`config.mk`:
```
export PLATFORM = asap7
export DESIGN_NAME = axi_read_slave
export DESIGN_NICKNAME = d
export VERILOG_FILES = /design/src/rtl/axi_pkg.sv /design/src/rtl/axi_burst_addr_gen.sv /design/src/rtl/axi_read_slave.sv
export SDC_FILE = /design/constraint.sdc
export NUM_CORES = 1
export LEC_CHECK = 0
export ABC_AREA = 1
export CAP_MARGIN = 20
export CORE_UTILIZATION = 50
export CORNER = BC
export CTS_BUF_LIST = BUFx4_ASAP7_75t_R BUFx8_ASAP7_75t_R
export CTS_CLUSTER_SIZE = 40
export DETAILED_ROUTE_END_ITERATION = 6
export DONT_BUFFER_PORTS = 1
export PLACE_DENSITY = 0.7
export REMOVE_ABC_BUFFERS = 1
export SKIP_LAST_GASP = 1
export SLEW_MARGIN = 20
export SYNTH_ARGS = -nofsm -noshare
export SYNTH_HDL_FRONTEND = slang
export SYNTH_SLANG_ARGS = --single-unit
```
`constraint.sdc`:
```
# times in ps, capacitances in fF
create_clock -name i_aclk -period 370 [get_ports i_aclk]
set_clock_uncertainty 15 [all_clocks]
set_input_delay 37 -clock i_aclk [delete_from_list [all_inputs] [get_ports i_aclk]]
set_output_delay 37 -clock i_aclk [all_outputs]
set_load 1 [all_outputs]
```
`src/rtl/axi_pkg.sv`:
```
// Shared AXI3 encodings and slave FSM states, common to the read and write slaves.
package axi_pkg;

  localparam logic [1:0] BURST_FIXED = 2'b00;
  localparam logic [1:0] BURST_INCR  = 2'b01;
  localparam logic [1:0] BURST_WRAP  = 2'b10;

  localparam logic [1:0] RESP_OKAY   = 2'b00;
  localparam logic [1:0] RESP_EXOKAY = 2'b01;
  localparam logic [1:0] RESP_SLVERR = 2'b10;
  localparam logic [1:0] RESP_DECERR = 2'b11;

  // IDLE: wait for AR | FETCH: read memory for one beat | SEND: hold beat on the data channel
  typedef enum logic [1:0] {
    ST_IDLE  = 2'd0,
    ST_FETCH = 2'd1,
    ST_SEND  = 2'd2
  } axi_state_e;

  function automatic logic wrap_len_ok(input logic [3:0] len);
    return (len == 4'd1) || (len == 4'd3) || (len == 4'd7) || (len == 4'd15);
  endfunction

endpackage

```
`src/rtl/axi_burst_addr_gen.sv`:
```
// Combinational next-beat address for FIXED/INCR/WRAP bursts, plus a flag for
// bursts the slave cannot legally serve.
module axi_burst_addr_gen
  import axi_pkg::*;
#(
  parameter int ADDR_WIDTH = 32,
  parameter int DATA_WIDTH = 32
) (
  input  logic [ADDR_WIDTH-1:0] i_addr,
  input  logic [2:0]            i_size,
  input  logic [3:0]            i_len,
  input  logic [1:0]            i_burst,
  output logic [ADDR_WIDTH-1:0] o_next_addr,
  output logic                  o_err
);

  localparam logic [2:0]            MAX_SIZE = 3'($clog2(DATA_WIDTH / 8));
  localparam logic [ADDR_WIDTH-1:0] ADDR_ONE = {{(ADDR_WIDTH-1){1'b0}}, 1'b1};

  logic [ADDR_WIDTH-1:0] w_bytes;
  logic [ADDR_WIDTH-1:0] w_span;
  logic [ADDR_WIDTH-1:0] w_incr;
  logic                  w_wrap_bad;

  assign w_bytes    = ADDR_ONE << i_size;
  assign w_span     = ({{(ADDR_WIDTH-4){1'b0}}, i_len} + ADDR_ONE) << i_size;
  assign w_incr     = i_addr + w_bytes;
  assign w_wrap_bad = !wrap_len_ok(i_len) || ((i_addr & (w_bytes - ADDR_ONE)) != '0);

  always_comb begin
    o_err       = (i_size > MAX_SIZE);
    o_next_addr = i_addr;
    case (i_burst)
      BURST_FIXED: o_next_addr = i_addr;
      BURST_INCR:  o_next_addr = w_incr;
      BURST_WRAP: begin
        o_next_addr = (i_addr & ~(w_span - ADDR_ONE)) | (w_incr & (w_span - ADDR_ONE));
        if (w_wrap_bad) o_err = 1'b1;
      end
      default:     o_err = 1'b1;
    endcase
  end

endmodule

```
`src/rtl/axi_read_slave.sv`:
```
// AXI3 read responder: one burst at a time, each beat fetched from a req/ack
// memory port and returned on R with ID, RESP and LAST.
module axi_read_slave
  import axi_pkg::*;
#(
  parameter int DATA_WIDTH = 32,
  parameter int ADDR_WIDTH = 32,
  parameter int ID_WIDTH   = 4
) (
  input  logic                  i_aclk,
  input  logic                  i_areset,
  input  logic [ID_WIDTH-1:0]   i_arid,
  input  logic [ADDR_WIDTH-1:0] i_araddr,
  input  logic [3:0]            i_arlen,
  input  logic [2:0]            i_arsize,
  input  logic [1:0]            i_arburst,
  input  logic [1:0]            i_arlock,
  input  logic [3:0]            i_arcache,
  input  logic [2:0]            i_arprot,
  input  logic                  i_arvalid,
  output logic                  o_arready,
  output logic [ID_WIDTH-1:0]   o_rid,
  output logic [DATA_WIDTH-1:0] o_rdata,
  output logic [1:0]            o_rresp,
  output logic                  o_rlast,
  output logic                  o_rvalid,
  input  logic                  i_rready,
  output logic                  o_mem_rd_req,
  output logic [ADDR_WIDTH-1:0] o_mem_rd_addr,
  input  logic [DATA_WIDTH-1:0] i_mem_rd_data,
  input  logic                  i_mem_rd_ack
);

  localparam logic [ADDR_WIDTH-1:0] ADDR_ONE = {{(ADDR_WIDTH-1){1'b0}}, 1'b1};

  axi_state_e            r_state, w_state_next;
  logic                  r_arready;
  logic [ID_WIDTH-1:0]   r_id;
  logic [ADDR_WIDTH-1:0] r_addr;
  logic [3:0]            r_len;
  logic [2:0]            r_size;
  logic [1:0]            r_burst;
  logic                  r_err;
  logic [3:0]            r_beat_cnt;
  logic                  r_rvalid;
  logic [DATA_WIDTH-1:0] r_rdata;
  logic [1:0]            r_rresp;
  logic                  r_rlast;

  logic                  w_ar_hs, w_fetch_done, w_r_hs, w_mem_req;
  logic [ADDR_WIDTH-1:0] w_gen_addr, w_next_addr;
  logic [2:0]            w_gen_size;
  logic [3:0]            w_gen_len;
  logic [1:0]            w_gen_burst;
  logic                  w_gen_err;
  logic                  w_unused_ar;

  assign w_unused_ar = ^{i_arlock, i_arcache, i_arprot};

  // In IDLE the generator checks the incoming request so the error flag is captured with it
  assign w_gen_addr  = (r_state == ST_IDLE) ? i_araddr  : r_addr;
  assign w_gen_size  = (r_state == ST_IDLE) ? i_arsize  : r_size;
  assign w_gen_len   = (r_state == ST_IDLE) ? i_arlen   : r_len;
  assign w_gen_burst = (r_state == ST_IDLE) ? i_arburst : r_burst;

  axi_burst_addr_gen #(
    .ADDR_WIDTH (ADDR_WIDTH),
    .DATA_WIDTH (DATA_WIDTH)
  ) u_addr_gen (
    .i_addr      (w_gen_addr),
    .i_size      (w_gen_size),
    .i_len       (w_gen_len),
    .i_burst     (w_gen_burst),
    .o_next_addr (w_next_addr),
    .o_err       (w_gen_err)
  );

  always_ff @(posedge i_aclk or posedge i_areset) begin
    if (i_areset) begin
      r_state   <= ST_IDLE;
      r_arready <= 1'b0;
    end else begin
      r_state   <= w_state_next;
      r_arready <= (w_state_next == ST_IDLE);
    end
  end

  always_comb begin
    w_state_next = r_state;
    w_ar_hs      = 1'b0;
    w_fetch_done = 1'b0;
    w_r_hs       = 1'b0;
    w_mem_req    = 1'b0;
    case (r_state)
      ST_IDLE: begin
        if (i_arvalid && r_arready) begin
          w_ar_hs      = 1'b1;
          w_state_next = ST_FETCH;
        end
      end
      ST_FETCH: begin
        w_mem_req = !r_err;
        if (r_err || i_mem_rd_ack) begin
          w_fetch_done = 1'b1;
          w_state_next = ST_SEND;
        end
      end
      ST_SEND: begin
        if (r_rvalid && i_rready) begin
          w_r_hs       = 1'b1;
          w_state_next = r_rlast ? ST_IDLE : ST_FETCH;
        end
      end
      default: w_state_next = ST_IDLE;
    endcase
  end

  always_ff @(posedge i_aclk or posedge i_areset) begin
    if (i_areset) begin
      r_id       <= '0;
      r_addr     <= '0;
      r_len      <= '0;
      r_size     <= '0;
      r_burst    <= '0;
      r_err      <= 1'b0;
      r_beat_cnt <= '0;
      r_rvalid   <= 1'b0;
      r_rdata    <= '0;
      r_rresp    <= RESP_OKAY;
      r_rlast    <= 1'b0;
    end else begin
      if (w_ar_hs) begin
        r_id       <= i_arid;
        r_addr     <= i_araddr;
        r_len      <= i_arlen;
        r_size     <= i_arsize;
        r_burst    <= i_arburst;
        r_err      <= w_gen_err;
        r_beat_cnt <= '0;
      end
      if (w_fetch_done) begin
        r_rvalid <= 1'b1;
        r_rdata  <= r_err ? '0 : i_mem_rd_data;
        r_rresp  <= r_err ? RESP_SLVERR : RESP_OKAY;
        r_rlast  <= (r_beat_cnt == r_len);
      end
      if (w_r_hs) begin
        r_rvalid <= 1'b0;
        r_rlast  <= 1'b0;
        if (!r_rlast) begin
          r_beat_cnt <= r_beat_cnt + 4'd1;
          r_addr     <= w_next_addr;
        end
      end
    end
  end

  assign o_arready     = r_arready;
  assign o_rid         = r_id;
  assign o_rdata       = r_rdata;
  assign o_rresp       = r_rresp;
  assign o_rlast       = r_rlast;
  assign o_rvalid      = r_rvalid;
  assign o_mem_rd_req  = w_mem_req;
  assign o_mem_rd_addr = r_addr & ~((ADDR_ONE << r_size) - ADDR_ONE);

endmodule

```
==> results of run 1 <==
[flip-flops by register name, summed over array words and instances, names as in the netlist]
name        cells
o_rlast         1
r_addr         32
r_len           4
o_arready       1
o_rresp         1
r_size          3
r_burst         2
r_state         2
o_rdata        32
r_err           1
o_rid           4
o_rvalid        1
r_beat_cnt      4
[logic make-up (layout without fill, tap and decap cells)]
kind of cell / after synthesis / in the layout / synth area share, %
buf+inv: 230 / 444 / 11.8
fa+ha+maj: 1 / 1 / 0.190
flops: 88 / 88 / 31.0
other cells: 2 / 89 / 0.0814
compound gates: 289 / 289 / 29.5
xor+xnor: 27 / 27 / 4.07
simple gates: 259 / 260 / 23.4
[layout make-up]
cell class	count	area, µm²
fill	1110	80.1
multi-input combinational	577	62.2
sequential	88	33.4
timing repair buffer	266	20.6
inverter	162	7.29
tie	89	3.89
tap	108	3.15
clock inverter	7	1.90
clock buffer	9	0.919
[critical path: stages, from the launching register on]
cell	delay, ps
DFFASRHQNx1	52
BUFx3	19
AND2x4	17
OAI21x1	18
INVx3	17
BUFx3	25
OR4x1	37
AND2x2	23
NAND2x1	11
NOR2x1	10
NAND2x1	10
NAND2x1	13
NAND2x1	14
AND2x4	18
OA21x2	17
OAI21x1	8
AOI21x1	9
BUFx2	14
[layout by cell type (no fill, tap or decap), types with 37 or more instances in the layout]
cell type    synthesis  layout
INVx1              155     152
NAND2x1             59      54
BUFx3                4      51
AND2x2              37      37
AO21x1              90      89
AO32x1              47      47
DFFASRHQNx1         88      88
NOR2x1              81      79
AOI21x1             57      57
TIEHIx1              1      88
BUFx2               60     209
[repair_timing]
| item | CTS | global route |
|---|---|---|
| hold endpoints to repair | 115 | 2 |
| setup endpoints to repair | 0 | 13 |
| setup buffers | 0 | 23 |
| hold buffers | 208 | 2 |
| gates resized for setup | 0 | 13 |
[worst paths after layout]
path                       depth (start not counted)                      end  slack [ps]
max                                               17     r_addr[19]$_DFF_PP0_           6
min                                                4      r_addr[1]$_DFF_PP0_           2
max reg2reg                                       17     r_addr[19]$_DFF_PP0_           6
min reg2reg                                        1      o_rlast$_DFFE_PP0P_          30
max in group asynchronous                          5  o_rdata[27]$_DFFE_PP0P_         269
min in group asynchronous                          4   o_rdata[6]$_DFFE_PP0P_           7
[metal layers]
| layer | routed length (µm) | up-vias |
|---|---|---|
| M4 | 281 | 139 |
| M7 | 0 | - |
| M1 | - | 3456 |
| M5 | 124 | 0 |
| M6 | 0 | 0 |
| M2 | 904 | 4916 |
| M3 | 1360 | 621 |
[power by group]
part           leakage (nW)  internal [W]  switching [W]
clock                  1.37     0.0000786       0.000160
combinational          58.3       0.00120        0.00158
sequential             9.97      0.000604       0.000108
total                  69.7       0.00188        0.00185
[through the flow]
stage          std cells  hold WS, ps  utilization [%]  setup TNS [ps]
2_1_floorplan        915         24.9                -           -2413
3_3_place_gp        1058         25.2             52.7               0
3_5_place_dp        1058         25.3             52.7               0
4_1_cts             1282        0.200             61.1               0
5_1_grt             1306        0.450             62.5           -9.66
6_report            1306         1.99             62.5               0
==> out/qor.yml, run 1 <==
outcome:
  status: "finished, final reports clean"
yosys:
  synth.most_common_cell: "INVx1"
  netlist_instances: 896
  syn_avg_cell_area_um2: 0.120
  yosysUniqueCellTypes: 47
  ys.flop_type: "DFFASRHQNx1"
  synth_area_leaders: "DFFASRHQNx1, AO21x1, NOR2x1"
  async_flop_share_pct: 100
  yosysTopAreaCellShare_pct: 31.0
  syn_area_um2: 108
  ys_warn_count: 1
  ys_ff_latch: 88
  yosys.area.top_type: "DFFASRHQNx1"
  yosys-top-cells-count: "INVx1, AO21x1, DFFASRHQNx1"
  yosysSeqAreaShare_pct: 31.0
detailed_routing:
  vias: 9132
  drc: 0
  wl_per_cell_um: 2.05
  viasPerCell: 6.99
  first_iter_violations: 131
  final_antenna_net_count: 0
  dr.pass1.iters: 4
  drt-total-wl_mm: 2.67
grt:
  use_m3_pct: 24.5
  grt-ovfl-total: 0
  grt_util_m4_pct: 2.59
  grtUsageTotal_pct: 11.5
  m2_usage_pct: 25.2
  top_usage_layer: "M2"
  grt_max_degree: 43
  grt_pass1_wl_mm: 4.13
  grt_pass1_vias: 8380
sta:
  max-slew-margin-rel_pct: 49.5
  setup_viol: 0
  min_period_ps: 364
  setup_slack_ps: 6.26
  fmax_ghz: 2.75
  slew_viol_final: 0
  worstMarginPinSlew_ps: 162
  rsz0062_at_grt: "true"
  hold_viol_final: 0
  finalCritPeriodShare_pct: 98.3
die:
  start_util_pct: 50.4
  die_area_um2: 278
  pin_count: 165
  dieWidth_um: 16.7
  die_h_um: 16.7
  core_area_um2: 213
  rows: 54
clock_tree:
  clock-root-buffer: "BUFx4"
  cts_inserted_buffers: 9
  clk_pin_slew_worst_paths_ps: 24
  clock-sinks: 88
  htreeDepth: 3
  cts_tree: "built"
  clock_path_buffers: 2
  clkLatencyLatePin_ps: 52
placed_design:
  placed_cell_area_um2: 112
  port_buffers: 0
  place_ws_ps: 11.3
  gp_congestion: 0.584
  place_hpwl_mm: 1.83
min_path:
  hp-start: "i_araddr[1]"
  hold_path.class: "input port to flip-flop"
worst_setup_path:
  crit_start: "r_state[0]$_DFF_PP0_"
  cp_data_arrival_time_ps: 388
  worstSetupPathType: "flip-flop to flip-flop"
  critPathLaunchType: "flip-flop"
  critPathRequiredTime_ps: 394
  crit_fanout: 9
  crit_path_end_kind: "flip-flop"
  r2r-start: "r_state[0]$_DFF_PP0_"
cells_and_area:
  insertedDiodeCount: 0
  syn_to_final_growth_pct: 23.9
  final_area_um2: 133
  drive_gt1_share_pct: 35.4
  nets: 1285
power_and_ir_drop:
  p_per_area_nw_per_um2: 28000
  finalPower_w: 0.00373
  leakagePower_nw: 69.7
  vdd_ir_drop_max_v: 0.00688
run:
  max_cap_violations: 0
(Power assumes the default switching activity.)
==> inputs of run 2 (changes only) <==
==> constraint.sdc (replaced) <==
# times in ps, capacitances in fF
create_clock -name i_aclk -period 370 [get_ports i_aclk]
set_clock_uncertainty 15 [all_clocks]
set_input_delay 74 -clock i_aclk [delete_from_list [all_inputs] [get_ports i_aclk]]
set_output_delay 74 -clock i_aclk [all_outputs]
set_load 1 [all_outputs]
==> run 2 against run 1 <==
  * Global-route usage is 1.1 points lower
  * Fmax is 0.35% higher
  * Register-to-register slack hardly changed
  * Critical endpoint is now r_addr[18]$_DFF_PP0_
==> out/qor.yml, run 2 (synthesis results as in run 1) <==
cells_and_area:
  syn_to_final_growth_pct: 7.80  # was 23.9%
  drive_gt1_share_pct: 19.6  # was 35.4%
  utilization_pct: 54.3  # was 62.5%
  nets: 1060  # was 1,285
  insertedDiodeCount: 0  # unchanged
  final_common_cell: "INVx1"  # was BUFx2
  final_cell_mix: "INVx1, AO21x1, DFFASRHQNx1, TIEHIx1, NOR2x1"  # was BUFx2, INVx1, AO21x1
clock_tree:
  cts_inserted_buffers: 9  # unchanged
  clk_pin_slew_worst_paths_ps: 24  # about the same
  hold_buffers: 0  # was 208
  clock-sinks: 88  # unchanged
  htreeDepth: 3  # unchanged
  clock_path_buffers: 2  # unchanged
  cts_tree: "built"  # unchanged
  clock-root-buffer: "BUFx4"  # unchanged
  clkLatencyLatePin_ps: 52  # about the same
sta:
  hold_viol_final: 0  # unchanged
  min_period_ps: 362  # was 364 ps
  tns_ps: 0  # unchanged
  rsz0062_at_grt: "true"  # unchanged
  slew_viol_final: 0  # unchanged
  setup_viol: 0  # unchanged
  holdWs_ps: 4.70  # was 1.99 ps
  finalCritPeriodShare_pct: 98.0  # was 98.3%
  max-slew-margin-rel_pct: 52.5  # was 49.5%
  worstMarginPinSlew_ps: 152  # was 162 ps
  fmax_ghz: 2.76  # was 2.75 GHz
grt:
  grt-ovfl-total: 0  # unchanged
  grtUsageTotal_pct: 10.4  # was 11.5%
  grt_pass1_wl_mm: 3.69  # was 4.13 mm
  grt_max_degree: 71  # was 43
  grt_pass1_vias: 7174  # was 8,380
detailed_routing:
  wl_per_cell_um: 2.21  # was 2.05 µm
  viasPerCell: 7.40  # was 6.99
  drc: 0  # unchanged
  final_antenna_net_count: 0  # unchanged
  dr.pass1.iters: 4  # unchanged
  first_iter_violations: 142  # was 131
  wl_m2_um: 845  # was 904 µm
  drt-total-wl_mm: 2.39  # was 2.67 mm
  wl_m4_um: 263  # was 281 µm
  wl_m3_mm: 1.11  # was 1.36 mm
  vias: 7997  # was 9,132
min_path:
  hold_path.class: "input port to asynchronous set/reset pin"  # was input port to flip-flop
die:
  pin_count: 165  # unchanged
  dieWidth_um: 16.7  # unchanged
  die_h_um: 16.7  # unchanged
  die_area_um2: 278  # unchanged
  start_util_pct: 50.4  # unchanged
  rows: 54  # unchanged
  core_area_um2: 213  # unchanged
run:
  max_cap_violations: 0  # unchanged
worst_setup_path:
  critPathMaxStageDelay_ps: 49  # was 52 ps
  crit_fanout: 14  # was 9
  critPathRequiredTime_ps: 394  # about the same
  path_cells: "AND2x6 > NOR2x2 > AOI21x1 > BUFx6f > INVx4 > OR4x2 > NAND2x2 > NOR2x1 > OAI21x1 > INVx1 > NAND2x1 > AOI21x1 > NAND2x2 > AND2x2 > OA21x2 > OA21x2"  # was BUFx3 > AND2x4 > OAI21x1 > INVx3 > BUFx3 > OR4x1 > AND2x2 > NAND2x1 > NOR2x1 > NAND2x1 > NAND2x1 > NAND2x1 > AND2x4 > OA21x2 > OAI21x1 > AOI21x1 > BUFx2
  crit_slowest_cell: "DFFASRHQNx1"  # unchanged
  crit_path_end_kind: "flip-flop"  # unchanged
  cp_data_arrival_time_ps: 386  # was 388 ps
  critPathLaunchType: "flip-flop"  # unchanged
  worstSetupPathType: "flip-flop to flip-flop"  # unchanged
placed_design:
  gp_congestion: 0.586  # was 0.584
  place_hpwl_mm: 1.85  # was 1.83 mm
  port_buffers: 0  # unchanged
power_and_ir_drop:
  leakagePower_nw: 58.1  # was 69.7 nW
  vdd_ir_drop_max_v: 0.00633  # was 0.00688 V
  p_per_area_nw_per_um2: 29700  # was 28,000 nW/µm²
outcome:
  status: "finished, final reports clean"  # unchanged
==> run 2: cell types whose count changed in the layout (fill, tap and decap cells not counted), moves of 2 or more <==
| cell | change |
|---|---|
| BUFx2 | -209 |
| BUFx3 | -18 |
| BUFx4f | +4 |
| NAND2x1 | +4 |
| NAND2x2 | -4 |
| INVx5 | +2 |
| NOR2x1 | +2 |
| NOR2x2 | -2 |
==> run 2: final timing paths <==
path,slack [ps],to,from,depth (start not counted)
setup / recovery,8,r_addr[18]$_DFF_PP0_,r_state[1]$_DFF_PP0_,16
hold / removal,5,r_addr[29]$_DFF_PP0_,i_areset,1
setup reg to reg,8,r_addr[18]$_DFF_PP0_,r_state[1]$_DFF_PP0_,16
hold reg to reg,30,o_rlast$_DFFE_PP0P_,o_rlast$_DFFE_PP0P_,1
max in group asynchronous,246,r_addr[1]$_DFF_PP0_,i_areset,2
min in group i_aclk,6,r_burst[0]$_DFFE_PP0P_,i_arburst[0],1
==> run 2: worst max-delay path, delay by kind of cell, from the launching register on <==
family          cells  cell delay (ps)
buf+inv             3               36
flops               1               49
simple gates        8              150
compound gates      5               91
==> run 2: through the flow <==
stage / setup slack [ps] / instance area, µm² / std cells / power [W]
6_report: 7.54 / 116 / 1081 / 0.00345
5_1_grt: -1.94 / 116 / 1081 / 0.00358
4_1_cts: 7.41 / 115 / 1075 / 0.00341
3_5_place_dp: 12.4 / 112 / 1059 / 0.00318
3_3_place_gp: 13.6 / 112 / 1059 / 0.00316
2_1_floorplan: -100 / 106 / 915 / 0.00284
==> run 2: timing repair <==
item / in CTS / in global routing
resized for setup: 0 / 8
setup buffers: 0 / 6
endpoints found under the setup margin: 0 / 9
==> run 2: layout make-up <==
type	instances	area, µm²
fill	1236	97.5
tie	89	3.89
clock inverter	7	1.69
sequential	88	33.4
multi-input combinational	576	61.5
clock buffer	9	0.919
inverter	162	7.29
tap	108	3.15
timing repair buffer	42	4.08
==> run 2: per-layer routing <==
layer | GRT usage [%] | part of all wire [%] | up-vias
M7 | 0 | 0 | -
M6 | 0 | 0 | 2
M5 | 4.49 | 7.0 | 2
M4 | 2.93 | 11 | 130
M3 | 19.9 | 46 | 505
M2 | 23.6 | 35 | 4352
M1 | - | - | 3006
==> run 2: where the power goes <==
| group | total [W] | switching, W | internal (W) |
|---|---|---|---|
| sequential | 0.000707 | 0.000103 | 0.000604 |
| clock | 0.000237 | 0.000158 | 0.0000787 |
| combinational | 0.00250 | 0.00149 | 0.00101 |
| total | 0.00345 | 0.00175 | 0.00169 |
==> inputs of run 3 (changes only) <==
--- a/config.mk
+++ b/config.mk
@@ -19,4 +19,6 @@
 export SLEW_MARGIN = 20
 export SYNTH_ARGS = -nofsm -noshare
 export SYNTH_HDL_FRONTEND = slang
+export SYNTH_HIERARCHICAL = 1
+export SYNTH_MINIMUM_KEEP_SIZE = 0
 export SYNTH_SLANG_ARGS = --single-unit
==> run 3 against run 2 <==
  * The run now ends with negative setup slack unresolved
  * Flip-flop and latch count unchanged
  * Clock power down 3%
  * Worst setup slack worse by 22 ps
  * Die area up 10%
  * Register-to-register slack worse by 22 ps
  * Sequential power down 6.2%
  * Power up 14%
==> out/qor.yml, run 3 <==
outcome:
  status: "complete, but fails checks"  # was finished, final reports clean
  violations: "negative setup slack"
placed_design:
  placed_cell_area_um2: 132  # was 112 µm²
  place_hpwl_mm: 2.03  # was 1.85 mm
  dp_cells: 1256  # was 1,059
  port_buffers: 0  # unchanged
  gp_congestion: 0.603  # was 0.586
yosys:
  syn_area_um2: 120  # was 108 µm²
  ys.flop_type: "DFFASRHQNx1"  # unchanged
  netlist_instances: 1015  # was 896
  synth_area_leaders: "DFFASRHQNx1, NAND2x1, NOR2x1"  # was DFFASRHQNx1, AO21x1, NOR2x1
  syn_avg_cell_area_um2: 0.118  # was 0.120 µm²
  yosys-top-cells-count: "INVx1, NAND2x1, NOR2x1"  # was INVx1, AO21x1, DFFASRHQNx1
  async_flop_share_pct: 100  # unchanged
  yosysSeqAreaShare_pct: 27.8  # was 31.0%
  ys_ff_latch: 88  # unchanged
  yosysUniqueCellTypes: 45  # was 47
  synth.most_common_cell: "INVx1"  # unchanged
  yosys.area.top_type: "DFFASRHQNx1"  # unchanged
  ys_warn_count: 33  # was 1
  yosysTopAreaCellShare_pct: 27.8  # was 31.0%
worst_setup_path:
  reg2reg_depth: 22  # was 16
  worstSetupPathType: "flip-flop to flip-flop"  # unchanged
  critPathLaunchType: "flip-flop"  # unchanged
  cp_data_arrival_time_ps: 406  # was 386 ps
  crit_fanout: 5  # was 14
  critPathRequiredTime_ps: 391  # was 394 ps
  crit_path_end_kind: "flip-flop"  # unchanged
clock_tree:
  hold_buffers: 0  # unchanged
  cts_tree: "built"  # unchanged
  clock-sinks: 88  # unchanged
  clock_path_buffers: 2  # unchanged
  htreeDepth: 3  # unchanged
  clkLatencyLatePin_ps: 51  # was 52 ps
  cts_inserted_buffers: 9  # unchanged
  clock-root-buffer: "BUFx4"  # unchanged
  clk_pin_slew_worst_paths_ps: 23  # was 24 ps
cells_and_area:
  fin_cells: 1283  # was 1,081
  drive_gt1_share_pct: 28.0  # was 19.6%
  final_cell_mix: "INVx1, BUFx3, NAND2x1"  # was INVx1, AO21x1, DFFASRHQNx1, TIEHIx1, NOR2x1
  nets: 1256  # was 1,060
  syn_to_final_growth_pct: 12.7  # was 7.80%
  final_area_um2: 135  # was 116 µm²
  utilization_pct: 57.0  # was 54.3%
  final_common_cell: "INVx1"  # unchanged
  fillers: 1326  # was 1,236
  insertedDiodeCount: 0  # unchanged
detailed_routing:
  dr.pass1.iters: 4  # unchanged
  viasPerCell: 6.98  # was 7.40
  vias: 8956  # was 7,997
  final_antenna_net_count: 0  # unchanged
  first_iter_violations: 188  # was 142
  drt-total-wl_mm: 2.61  # was 2.39 mm
  wl_m4_um: 265  # was 263 µm
  wl_m2_um: 940  # was 845 µm
  wl_m3_mm: 1.24  # was 1.11 mm
  wl_per_cell_um: 2.03  # was 2.21 µm
  drc: 0  # unchanged
die:
  core_area_um2: 238  # was 213 µm²
  die_h_um: 17.5  # was 16.7 µm
  dieWidth_um: 17.5  # was 16.7 µm
  die_area_um2: 306  # was 278 µm²
  rows: 57  # was 54
  start_util_pct: 50.6  # was 50.4%
  pin_count: 165  # unchanged
sta:
  tns_ps: -222  # was 0 ps
  worstMarginPinSlew_ps: 135  # was 152 ps
  max-slew-margin-rel_pct: 57.8  # was 52.5%
  setup_slack_ps: -14.4  # was 7.54 ps
  slew_viol_final: 0  # unchanged
  hold_viol_final: 0  # unchanged
  min_period_ps: 384  # was 362 ps
  rsz0062_at_grt: "true"  # unchanged
  finalCritPeriodShare_pct: 104  # was 98.0%
  setup_viol: 25  # was 0
  holdWs_ps: 5.52  # was 4.70 ps
  fmax_ghz: 2.60  # was 2.76 GHz
grt:
  grt_max_degree: 61  # was 71
  grt_pass1_wl_mm: 4.05  # was 3.69 mm
  grt_pass1_vias: 8042  # was 7,174
  grtUsageTotal_pct: 10.3  # was 10.4%
  grt-ovfl-total: 0  # unchanged
power_and_ir_drop:
  vdd_ir_drop_max_v: 0.00800  # was 0.00633 V
  p_per_area_nw_per_um2: 29000  # was 29,700 nW/µm²
  leakagePower_nw: 73.4  # was 58.1 nW
run:
  max_cap_violations: 0  # unchanged
min_path:
  hold_path.class: "input port to flip-flop"  # was input port to asynchronous set/reset pin
  min_path_cells: 1
-- run 3: cell types whose count changed after synthesis, sizes merged, moves of 9 or more --
cell   previous run  this run
NOR3              6        35
AND4              1        10
AO22              0        34
OAI22             9         0
AO32             47         0
AND3             35        63
AOI21            57        31
OA21             29        49
AO21             90        81
NOR2             89       105
BUF              68        81
NAND2            65       112
AND2             39        49
-- run 3: per-layer routing --
layer	track usage, %	vias up	part of all wire (%)
M1	-	3455	-
M2	23.3	4861	36
M3	20.4	524	47
M4	2.90	116	10
M5	3.93	0	6.3
M6	0	0	0
M7	0	-	0
-- run 3: cell type report --
class                   instances  area, µm²  share of cell area, %
tie cells                      89       3.89                   2.87
well taps                     114       3.32                   2.46
clock inverters                 5      0.656                  0.485
inverters                     161       7.33                   5.42
repair buffers                132       12.1                   8.95
multi-input cells             683       73.5                   54.2
flip-flops and latches         88       33.4                   24.6
clock buffers                  11       1.27                  0.937
-- run 3: worst paths after layout --
check	end	slack, ps	startpoint
max	r_addr[9]$_DFF_PP0_	-14	r_state[1]$_DFF_PP0_
min	r_burst[0]$_DFFE_PP0P_	6	i_arburst[0]
max reg2reg	r_addr[9]$_DFF_PP0_	-14	r_state[1]$_DFF_PP0_
min reg2reg	r_beat_cnt[2]$_DFF_PP0_	28	r_beat_cnt[2]$_DFF_PP0_
max in group asynchronous	o_rid[2]$_DFFE_PP0P_	245	i_areset
min in group asynchronous	o_rdata[17]$_DFFE_PP0P_	9	i_areset
-- run 3: worst max-delay path: stages, from the launching register on --
cell,delay (ps)
DFFASRHQNx1,51
NAND2x2,15
INVx2,9
BUFx6f,15
BUFx6f,16
NOR2x1,6
AO21x1,17
BUFx6f,16
AOI21x1,8
BUFx3,15
OAI21x1,12
AOI21x1,12
AOI21x1,16
AOI21x1,13
NAND2x2,19
NOR3x1,17
XOR2x2,25
AO21x1,18
OAI21x1,9
INVx1,8
NOR3x1,12
NOR2x1,11
NAND2x1,8
-- run 3: what timing repair did --
item	4_1_cts	5_1_grt
resized for setup	11	7
endpoints found under the setup margin	22	30
endpoints found under the hold margin	0	0
pin swaps	40	40
setup buffers	10	5
gates cloned	1	0
-- run 3: kinds of logic after synthesis --
logic type | after synthesis | share of synthesized area [%]
AND/OR/NAND/NOR | 401 | 33.9
flip-flops | 88 | 27.8
XOR/XNOR | 33 | 4.45
buffers and inverters | 242 | 11.5
adder cells (fa/ha/maj) | 1 | 0.170
other | 2 | 0.0728
AO/OA/AOI/OAI | 248 | 22.2
-- run 3: stage by stage --
step / setup WS (ps) / power, W
floorplan: -243 / 0.00298
global placement: -10.5 / 0.00363
detailed placement: -12.4 / 0.00366
CTS: -14.1 / 0.00392
global route: -29.2 / 0.00408
finish: -14.4 / 0.00393
-- run 3: where the power goes --
| part | leakage [nW] | internal, W | total, W | switching [W] |
|---|---|---|---|---|
| logic | 62.3 | 0.00133 | 0.00303 | 0.00170 |
| clock network | 1.33 | 0.0000920 | 0.000230 | 0.000138 |
| registers | 9.82 | 0.000583 | 0.000663 | 0.0000800 |
